<file path="config.mk">
export PLATFORM = asap7
export DESIGN_NAME = cell_pos_reader
export DESIGN_NICKNAME = d
export VERILOG_FILES = /design/src/rtl/cell_pos_pkg.sv /design/src/rtl/pos_stream_fifo.sv /design/src/rtl/cell_pos_reader.sv
export SDC_FILE = /design/constraint.sdc
export NUM_CORES = 1
export LEC_CHECK = 0
export BUFFER_PORTS_ARGS = -buffer_cell BUFx4_ASAP7_75t_R
export CORE_MARGIN = 1.2
export CORE_UTILIZATION = 55
export CORNER = BC
export DETAILED_ROUTE_END_ITERATION = 6
export MAX_ROUTING_LAYER = M5
export PLACE_DENSITY = 0.75
export SYNTH_ARGS = -nofsm -noshare
export SYNTH_HDL_FRONTEND = slang
export SYNTH_HIERARCHICAL = 1
export SYNTH_MINIMUM_KEEP_SIZE = 0
export SYNTH_SLANG_ARGS = --single-unit
</file>
<file path="constraint.sdc">
# times in ps, capacitances in fF
create_clock -name clock -period 340 [get_ports clock]
set_clock_uncertainty 20 [all_clocks]
set_input_delay 17 -clock clock [delete_from_list [all_inputs] [get_ports clock]]
set_output_delay 17 -clock clock [all_outputs]
set_load 2 [all_outputs]
</file>
<file path="src/rtl/cell_pos_pkg.sv">
// Shared definitions for the per-cell position reader: record layout,
// fixed memory map / latency and the controller state encoding.
package cell_pos_pkg;

  localparam int POS_WIDTH  = 32;
  localparam int DATA_WIDTH = 3 * POS_WIDTH;

  localparam int POSX_LSB = 0;
  localparam int POSY_LSB = POS_WIDTH;
  localparam int POSZ_LSB = 2 * POS_WIDTH;

  localparam int COUNT_ADDR = 0;
  localparam int RD_LATENCY = 2;

  typedef enum logic [2:0] {
    IDLE,
    CNT_WAIT,
    STREAM,
    DRAIN,
    DONE
  } state_t;

  function automatic logic [DATA_WIDTH-1:0] pack_pos(input logic [POS_WIDTH-1:0] x,
                                                     input logic [POS_WIDTH-1:0] y,
                                                     input logic [POS_WIDTH-1:0] z);
    return {z, y, x};
  endfunction

endpackage

</file>
<file path="src/rtl/pos_stream_fifo.sv">
// Synchronous FIFO whose head entry lives in an output register; level counts
// the head plus the DEPTH-1 entries of backing storage.
module pos_stream_fifo #(
  parameter int WIDTH = 105,
  parameter int DEPTH = 4
) (
  input  logic                       clock,
  input  logic                       rst,
  input  logic                       wr_en,
  input  logic [WIDTH-1:0]           wr_data,
  input  logic                       rd_ready,
  output logic                       rd_valid,
  output logic [WIDTH-1:0]           rd_data,
  output logic [$clog2(DEPTH+1)-1:0] level
);

  localparam int STORE = DEPTH - 1;
  localparam int PTR_W = (STORE > 1) ? $clog2(STORE) : 1;
  localparam int LVL_W = $clog2(DEPTH + 1);

  logic [WIDTH-1:0] mem [STORE];
  logic [PTR_W-1:0] wr_ptr;
  logic [PTR_W-1:0] rd_ptr;
  logic [LVL_W-1:0] st_cnt;
  logic             head_valid;
  logic [WIDTH-1:0] head_data;

  logic pop;
  logic head_load;
  logic st_pop;
  logic st_push;
  logic bypass;

  function automatic logic [PTR_W-1:0] next_ptr(input logic [PTR_W-1:0] p);
    return (p == PTR_W'(STORE - 1)) ? '0 : p + PTR_W'(1);
  endfunction

  // NOTE: every signal gets a default at the top of always_comb so no path can infer a latch.
  always_comb begin
    pop       = head_valid && rd_ready;
    head_load = !head_valid || pop;
    st_pop    = head_load && (st_cnt != '0);
    bypass    = head_load && (st_cnt == '0) && wr_en;
    st_push   = wr_en && !bypass;
  end

  // NOTE: sequential state uses non-blocking assignments so all registers update together.
  always_ff @(posedge clock or posedge rst) begin
    if (rst) begin
      head_valid <= 1'b0;
      head_data  <= '0;
      wr_ptr     <= '0;
      rd_ptr     <= '0;
      st_cnt     <= '0;
    end else begin
      if (head_load) begin
        if (st_pop) begin
          head_data  <= mem[rd_ptr];
          head_valid <= 1'b1;
        end else if (bypass) begin
          head_data  <= wr_data;
          head_valid <= 1'b1;
        end else begin
          head_valid <= 1'b0;
        end
      end
      if (st_push) wr_ptr <= next_ptr(wr_ptr);
      if (st_pop)  rd_ptr <= next_ptr(rd_ptr);
      case ({st_push, st_pop})
        2'b10:   st_cnt <= st_cnt + LVL_W'(1);
        2'b01:   st_cnt <= st_cnt - LVL_W'(1);
        default: st_cnt <= st_cnt;
      endcase
    end
  end

  // NOTE: storage array has no reset; pointers and count alone define which entries are live.
  always_ff @(posedge clock) begin
    if (st_push) mem[wr_ptr] <= wr_data;
  end

  assign rd_valid = head_valid;
  assign rd_data  = head_data;
  assign level    = st_cnt + LVL_W'(head_valid);

endmodule

</file>
<file path="src/rtl/cell_pos_reader.sv">
// Reads the particle count from address 0 of a cell memory, then streams
// records 1..N out over valid/ready with credit-limited read issue.
module cell_pos_reader
  import cell_pos_pkg::state_t, cell_pos_pkg::IDLE, cell_pos_pkg::CNT_WAIT,
         cell_pos_pkg::STREAM, cell_pos_pkg::DRAIN, cell_pos_pkg::DONE,
         cell_pos_pkg::COUNT_ADDR;
#(
  parameter int DATA_WIDTH   = cell_pos_pkg::DATA_WIDTH,
  parameter int ADDR_WIDTH   = 8,
  parameter int PARTICLE_NUM = 220,
  parameter int RD_LATENCY   = cell_pos_pkg::RD_LATENCY,
  parameter int FIFO_DEPTH   = 4
) (
  input  logic                  clock,
  input  logic                  rst,
  input  logic                  start,
  output logic                  busy,
  output logic                  done,
  output logic [ADDR_WIDTH-1:0] particle_count,
  output logic                  count_err,
  output logic [ADDR_WIDTH-1:0] cell_address,
  output logic                  cell_rden,
  output logic                  cell_wren,
  output logic [DATA_WIDTH-1:0] cell_data,
  input  logic [DATA_WIDTH-1:0] cell_q,
  output logic [DATA_WIDTH-1:0] out_pos,
  output logic [ADDR_WIDTH-1:0] out_index,
  output logic                  out_last,
  output logic                  out_valid,
  input  logic                  out_ready
);

  localparam int REC_W  = DATA_WIDTH + ADDR_WIDTH + 1;
  localparam int LVL_W  = $clog2(FIFO_DEPTH + 1);
  localparam int IF_W   = $clog2(RD_LATENCY + 1);
  localparam int WAIT_W = $clog2(RD_LATENCY + 1);
  localparam logic [ADDR_WIDTH-1:0] CNT_MAX = ADDR_WIDTH'(PARTICLE_NUM - 1);

  if (FIFO_DEPTH < RD_LATENCY + 1) begin : g_depth_check
    $error("cell_pos_reader: FIFO_DEPTH must be at least RD_LATENCY+1");
  end

  typedef struct packed {
    logic                  valid;
    logic                  last;
    logic [ADDR_WIDTH-1:0] idx;
  } tag_t;

  state_t                state, state_nxt;
  logic [ADDR_WIDTH-1:0] rd_ptr;
  logic [ADDR_WIDTH-1:0] addr_q;
  logic [WAIT_W-1:0]     wait_cnt;
  tag_t                  tags [RD_LATENCY];
  logic [IF_W-1:0]       in_flight;
  logic [LVL_W-1:0]      fifo_level;
  logic [REC_W-1:0]      head_data;

  logic                  start_ok;
  logic                  credit_ok;
  logic                  cnt_latch;
  logic                  fifo_pop;
  logic [ADDR_WIDTH-1:0] raw_count;
  logic                  count_over;
  logic                  issue;
  logic                  issue_last;
  logic [ADDR_WIDTH-1:0] issue_addr;

  // A start sampled while rst is high must not reach the memory port.
  assign start_ok   = start && !rst;
  assign raw_count  = cell_q[ADDR_WIDTH-1:0];
  assign count_over = raw_count > CNT_MAX;
  assign cnt_latch  = (state == CNT_WAIT) && (wait_cnt == WAIT_W'(RD_LATENCY - 1));
  assign fifo_pop   = out_valid && out_ready;
  assign credit_ok  = (int'(in_flight) + int'(fifo_level)) < FIFO_DEPTH;

  always_comb begin
    in_flight = '0;
    for (int i = 0; i < RD_LATENCY; i++) begin
      in_flight = in_flight + IF_W'(tags[i].valid);
    end
  end

  always_comb begin
    state_nxt  = state;
    issue      = 1'b0;
    issue_last = 1'b0;
    issue_addr = addr_q;
    case (state)
      IDLE: begin
        if (start_ok) begin
          issue      = 1'b1;
          issue_addr = ADDR_WIDTH'(COUNT_ADDR);
          state_nxt  = CNT_WAIT;
        end
      end
      CNT_WAIT: begin
        if (cnt_latch) state_nxt = (raw_count == '0) ? DONE : STREAM;
      end
      STREAM: begin
        if (credit_ok) begin
          issue      = 1'b1;
          issue_addr = rd_ptr;
          issue_last = (rd_ptr == particle_count);
          if (rd_ptr == particle_count) state_nxt = DRAIN;
        end
      end
      DRAIN: begin
        // Leave as soon as the final record is leaving the output register.
        if (in_flight == '0 &&
            (fifo_level == '0 || (fifo_level == LVL_W'(1) && fifo_pop))) begin
          state_nxt = DONE;
        end
      end
      DONE:    state_nxt = IDLE;
      default: state_nxt = IDLE;
    endcase
  end

  always_ff @(posedge clock or posedge rst) begin
    if (rst) begin
      state          <= IDLE;
      rd_ptr         <= '0;
      addr_q         <= '0;
      wait_cnt       <= '0;
      particle_count <= '0;
      count_err      <= 1'b0;
      for (int i = 0; i < RD_LATENCY; i++) tags[i] <= '0;
    end else begin
      state <= state_nxt;
      if (issue) addr_q <= issue_addr;
      wait_cnt <= (state == CNT_WAIT) ? wait_cnt + WAIT_W'(1) : '0;

      if (state == IDLE && start_ok) count_err <= 1'b0;
      if (cnt_latch) begin
        particle_count <= count_over ? CNT_MAX : raw_count;
        count_err      <= count_over;
        rd_ptr         <= ADDR_WIDTH'(1);
      end else if (state == STREAM && issue) begin
        rd_ptr <= rd_ptr + ADDR_WIDTH'(1);
      end

      // Only record reads are tagged; the count read is handled by CNT_WAIT.
      tags[0] <= '{valid: issue && (state == STREAM), last: issue_last, idx: issue_addr};
      for (int i = 1; i < RD_LATENCY; i++) tags[i] <= tags[i-1];
    end
  end

  pos_stream_fifo #(
    .WIDTH (REC_W),
    .DEPTH (FIFO_DEPTH)
  ) u_fifo (
    .clock    (clock),
    .rst      (rst),
    .wr_en    (tags[RD_LATENCY-1].valid),
    .wr_data  ({tags[RD_LATENCY-1].last, tags[RD_LATENCY-1].idx, cell_q}),
    .rd_ready (out_ready),
    .rd_valid (out_valid),
    .rd_data  (head_data),
    .level    (fifo_level)
  );

  assign {out_last, out_index, out_pos} = head_data;

  assign busy         = (state == CNT_WAIT) || (state == STREAM) || (state == DRAIN);
  assign done         = (state == DONE);
  assign cell_rden    = issue;
  assign cell_address = issue_addr;
  assign cell_wren    = 1'b0;
  assign cell_data    = '0;

endmodule

</file>
==> results.sh <==
export IMPL_p_leak_uw=0.220
export IMPL_layoutNonFillerInstCount=3485
export IMPL_violations="negative setup slack"
export IMPL_hold_path_depth=8
export IMPL_path_class="flop to primary output"
export IMPL_reg2reg_slack_ps=10
export IMPL_synthCells=2457
export IMPL_worstRegToRegCells=6
export IMPL_syn2layout_area_growth_pct=22.4
export IMPL_worstMarginPinSlew_ps=245
export IMPL_grt_max_degree=116
export IMPL_outcome="finished with violations"
export IMPL_path_clk_slew_ps=15
export IMPL_wl_per_cell_um=2.28
export IMPL_critPathMaxFanout=6
export IMPL_power_density_mw_per_mm2=28500
export IMPL_cp_arrival_ps=307
export IMPL_grt_pass1_vias=24277
export IMPL_hpwl_mm=4.60
export IMPL_io_pins=323
export IMPL_synth_area_um2=327
export IMPL_synthArstFlopShare=0.341
export IMPL_synth_top_area_frac=0.281
export IMPL_cts_tree="built"
export IMPL_setup_viol=8
export IMPL_viasPerCell=7.31
export IMPL_ys_seq_area_frac=0.470
export IMPL_critPathLaunchType="flop"
export IMPL_yosysTopAreaCell="DFFHQNx1"
export IMPL_synth_fa_ha_area_frac=0
export IMPL_timing_rr_start="u_fifo/st_cnt[2]"
export IMPL_dieHeight_um=26.8
export IMPL_wirelength_mm=7.94
export IMPL_m4_usage=0.0225
export IMPL_htree_levels=1
export IMPL_nets=3388
export IMPL_dp_cells=2870
export IMPL_fin_area_um2=401
export IMPL_rows=89
export IMPL_vias=25464
export IMPL_syn_area_per_cell_um2=0.133
export IMPL_tritoncts_num_buffers=25
export IMPL_grt_overflow=0
export IMPL_hold_start="cell_q[64]"
export IMPL_synth_cell_types=41
export IMPL_cp_end_kind="primary output"
export IMPL_fin_ws_ps=-3.80
export IMPL_start_util=0.560
export IMPL_die_w_um=26.8
export IMPL_m2_usage=0.295
export IMPL_ys_ff_latch=478
export IMPL_core_area_um2=584
export IMPL_grt_pass1_wl_mm=12.4
export IMPL_dieArea_um2=718
export IMPL_fmax_mhz=2910
export IMPL_min_period_ps=344
export IMPL_ant_nets=0
export IMPL_clk_latency_ps=74
export IMPL_crit_required_ps=303
export IMPL_timing_rr_end="u_fifo/mem[0][43]"
export IMPL_synth_ff_type="DFFHQNx1"
export IMPL_busiest_layer="M2"
export IMPL_final_period_utilization=1.01
export IMPL_path_buf_inv=2
export IMPL_clock_sinks=478
export IMPL_grt_total_usage=0.168
export IMPL_ir_drop_mv=12.2
export IMPL_synth_compound_area_share=0.219
export IMPL_whs_endpoint="u_fifo/mem[2][64]"
export IMPL_ys_top_cells_by_area="DFFHQNx1, DFFASRHQNx1, OR3x1"
export IMPL_relSlewSlack=0.233
export IMPL_hold_ws_ps=3.71
export IMPL_remaining_drc_errors=0
export IMPL_drive_gt1_frac=0.368
export IMPL_grtUsagem3=0.280
export IMPL_cpLargestDelayFamily="simple AND/OR/NAND/NOR gates"
export IMPL_gp_congestion=0.629
export IMPL_slew_violations=0
export IMPL_rsz0062_at_grt="true"
export IMPL_io_buffers=225
export IMPL_maxCapViolCount=0
export IMPL_initialDrtViolationCount=786
export IMPL_hold_violations=0
export IMPL_crit_chain="OR3x1 -> AND2x2 -> OA211x2 -> OR3x2 -> INVx3 -> OR2x6 -> OAI22x1 -> BUFx4f"
export IMPL_synth_simple_area_share=0.190
export IMPL_max_stage_delay_ps=58
export IMPL_yosysWarnings=33
export IMPL_synth_comb_area_leader="compound AO/OA/AOI/OAI gates"
export IMPL_cts_max_path_buffers=3
export IMPL_synth_xor_xnor_area_share=0.00637
export IMPL_root_buffer="BUFx8"
export IMPL_critical_path_slowest_cell="DFFASRHQNx1"
export IMPL_n_antenna_cell=0
export IMPL_post_dp_cell_area_um2=349
export IMPL_firstDrtPassIters=5
export IMPL_hold_path_class="input port to flop"
report_power, final:
| part | switching, uW | total (uW) | internal [uW] |
|---|---|---|---|
| Clock | 750 | 1500 | 748 |
| Combinational | 2530 | 5370 | 2840 |
| Sequential | 707 | 4570 | 3860 |
cell usage after synthesis (all sizes together), types with 2 or more instances:
library cell,count
AND3,120
OR4,9
AO22,59
AO211,2
AOI211,2
AO21,172
AND2,3
AND4,2
OAI21,55
INV,315
TIEHI,2
OR3,226
AOI22,46
OR2,99
XOR2,11
DFFASRHQN,163
OA21,129
BUF,295
NOR2,170
NAND2,74
XNOR2,2
AO32,46
DFFHQN,315
OAI22,17
AOI21,49
OA211,67
cell usage in the layout, fill, tap and decap left out, types with 46 or more instances in the layout:
| cell type | instances |
|---|---|
| AOI22x1 | 46 |
| AOI21x1 | 49 |
| OA21x2 | 129 |
| NAND2x1 | 74 |
| AO21x1 | 171 |
| AND3x1 | 120 |
| AO22x1 | 59 |
| OR3x1 | 224 |
| DFFASRHQNx1 | 163 |
| OAI21x1 | 55 |
| BUFx4 | 217 |
| DFFHQNx1 | 315 |
| BUFx2 | 569 |
| OR2x2 | 98 |
| TIELOx1 | 97 |
| NOR2x1 | 168 |
| INVx1 | 306 |
| AO32x1 | 46 |
| OA211x2 | 67 |
| TIEHIx1 | 163 |
final cells by class:
type                    count  area (um^2)
repair buffers            841         70.3
flip-flops and latches    478          154
clock inverters             8        0.714
clock buffers              38         9.05
inverters                 315         14.0
fillers                  2693          183
multi-input cells        1367          136
well taps                 178         5.19
tie cells                 260         11.4
metal layers:
layer / wire length [um] / vias to the layer above / share of wire
M7: 0 / - / 0
M6: 0 / 0 / 0
M5: 263 / 0 / 0.033
M4: 862 / 262 / 0.11
M3: 4020 / 1872 / 0.51
M2: 2790 / 13839 / 0.35
M1: - / 9491 / -
through the flow:
step	util	power, uW	setup slack (ps)	TNS, ps
2_1_floorplan	-	8590	62.2	0
4_1_cts	0.686	11400	-3.44	-21.0
5_1_grt	0.686	11800	-14.4	-109
3_5_place_dp	0.597	9480	54.7	0
6_report	0.686	11400	-3.80	-24.1
3_3_place_gp	0.597	9420	57.1	0
registers in the layout, summed over array words and instances, names as in the netlist:
name,flops
state,3
u_fifo/st_cnt,3
count_err,1
u_fifo/rd_ptr,2
particle_count,8
u_fifo/mem,315
u_fifo/rd_data,105
u_fifo/wr_ptr,2
rd_ptr,8
addr_q,8
wait_cnt,2
tags,20
u_fifo/rd_valid,1
timing repair:
item | CTS | global route
setup endpoints to repair | 9 | 9
hold buffers | 563 | 0
setup buffers | 3 | 2
gates cloned | 1 | 0
gates resized for setup | 14 | 1
pin swaps | 7 | 7
endpoints found under the hold margin | 502 | 0
worst max-delay path by stage:
stage / start / end / cells past startpoint / slack, ps
CTS: u_fifo/rd_valid / cell_address[4] / 8 / -3
floorplan: rst / tags[10] / 6 / 62
global route: u_fifo/rd_valid / cell_address[4] / 8 / -14
detailed placement: u_fifo/st_cnt[0] / cell_address[2] / 9 / 55
finish: u_fifo/rd_valid / cell_address[4] / 8 / -4
global placement: u_fifo/st_cnt[0] / cell_address[0] / 9 / 57
worst reg2reg max path, stage by stage, from the launching register on:
cell and delay (ps):
DFFASRHQNx1 61, OA211x2 48, AOI211x1 26, BUFx24 30, NOR2x1 102, AO21x1 21
BUFx2 15
logic make-up (layout without fill, tap and decap cells):
logic type,after synthesis,after routing
simple gates,706,707
compound gates,647,647
buf+inv,610,1202
flops,478,478
xor+xnor,13,13
other cells,3,260
(Power assumes the default switching activity.)
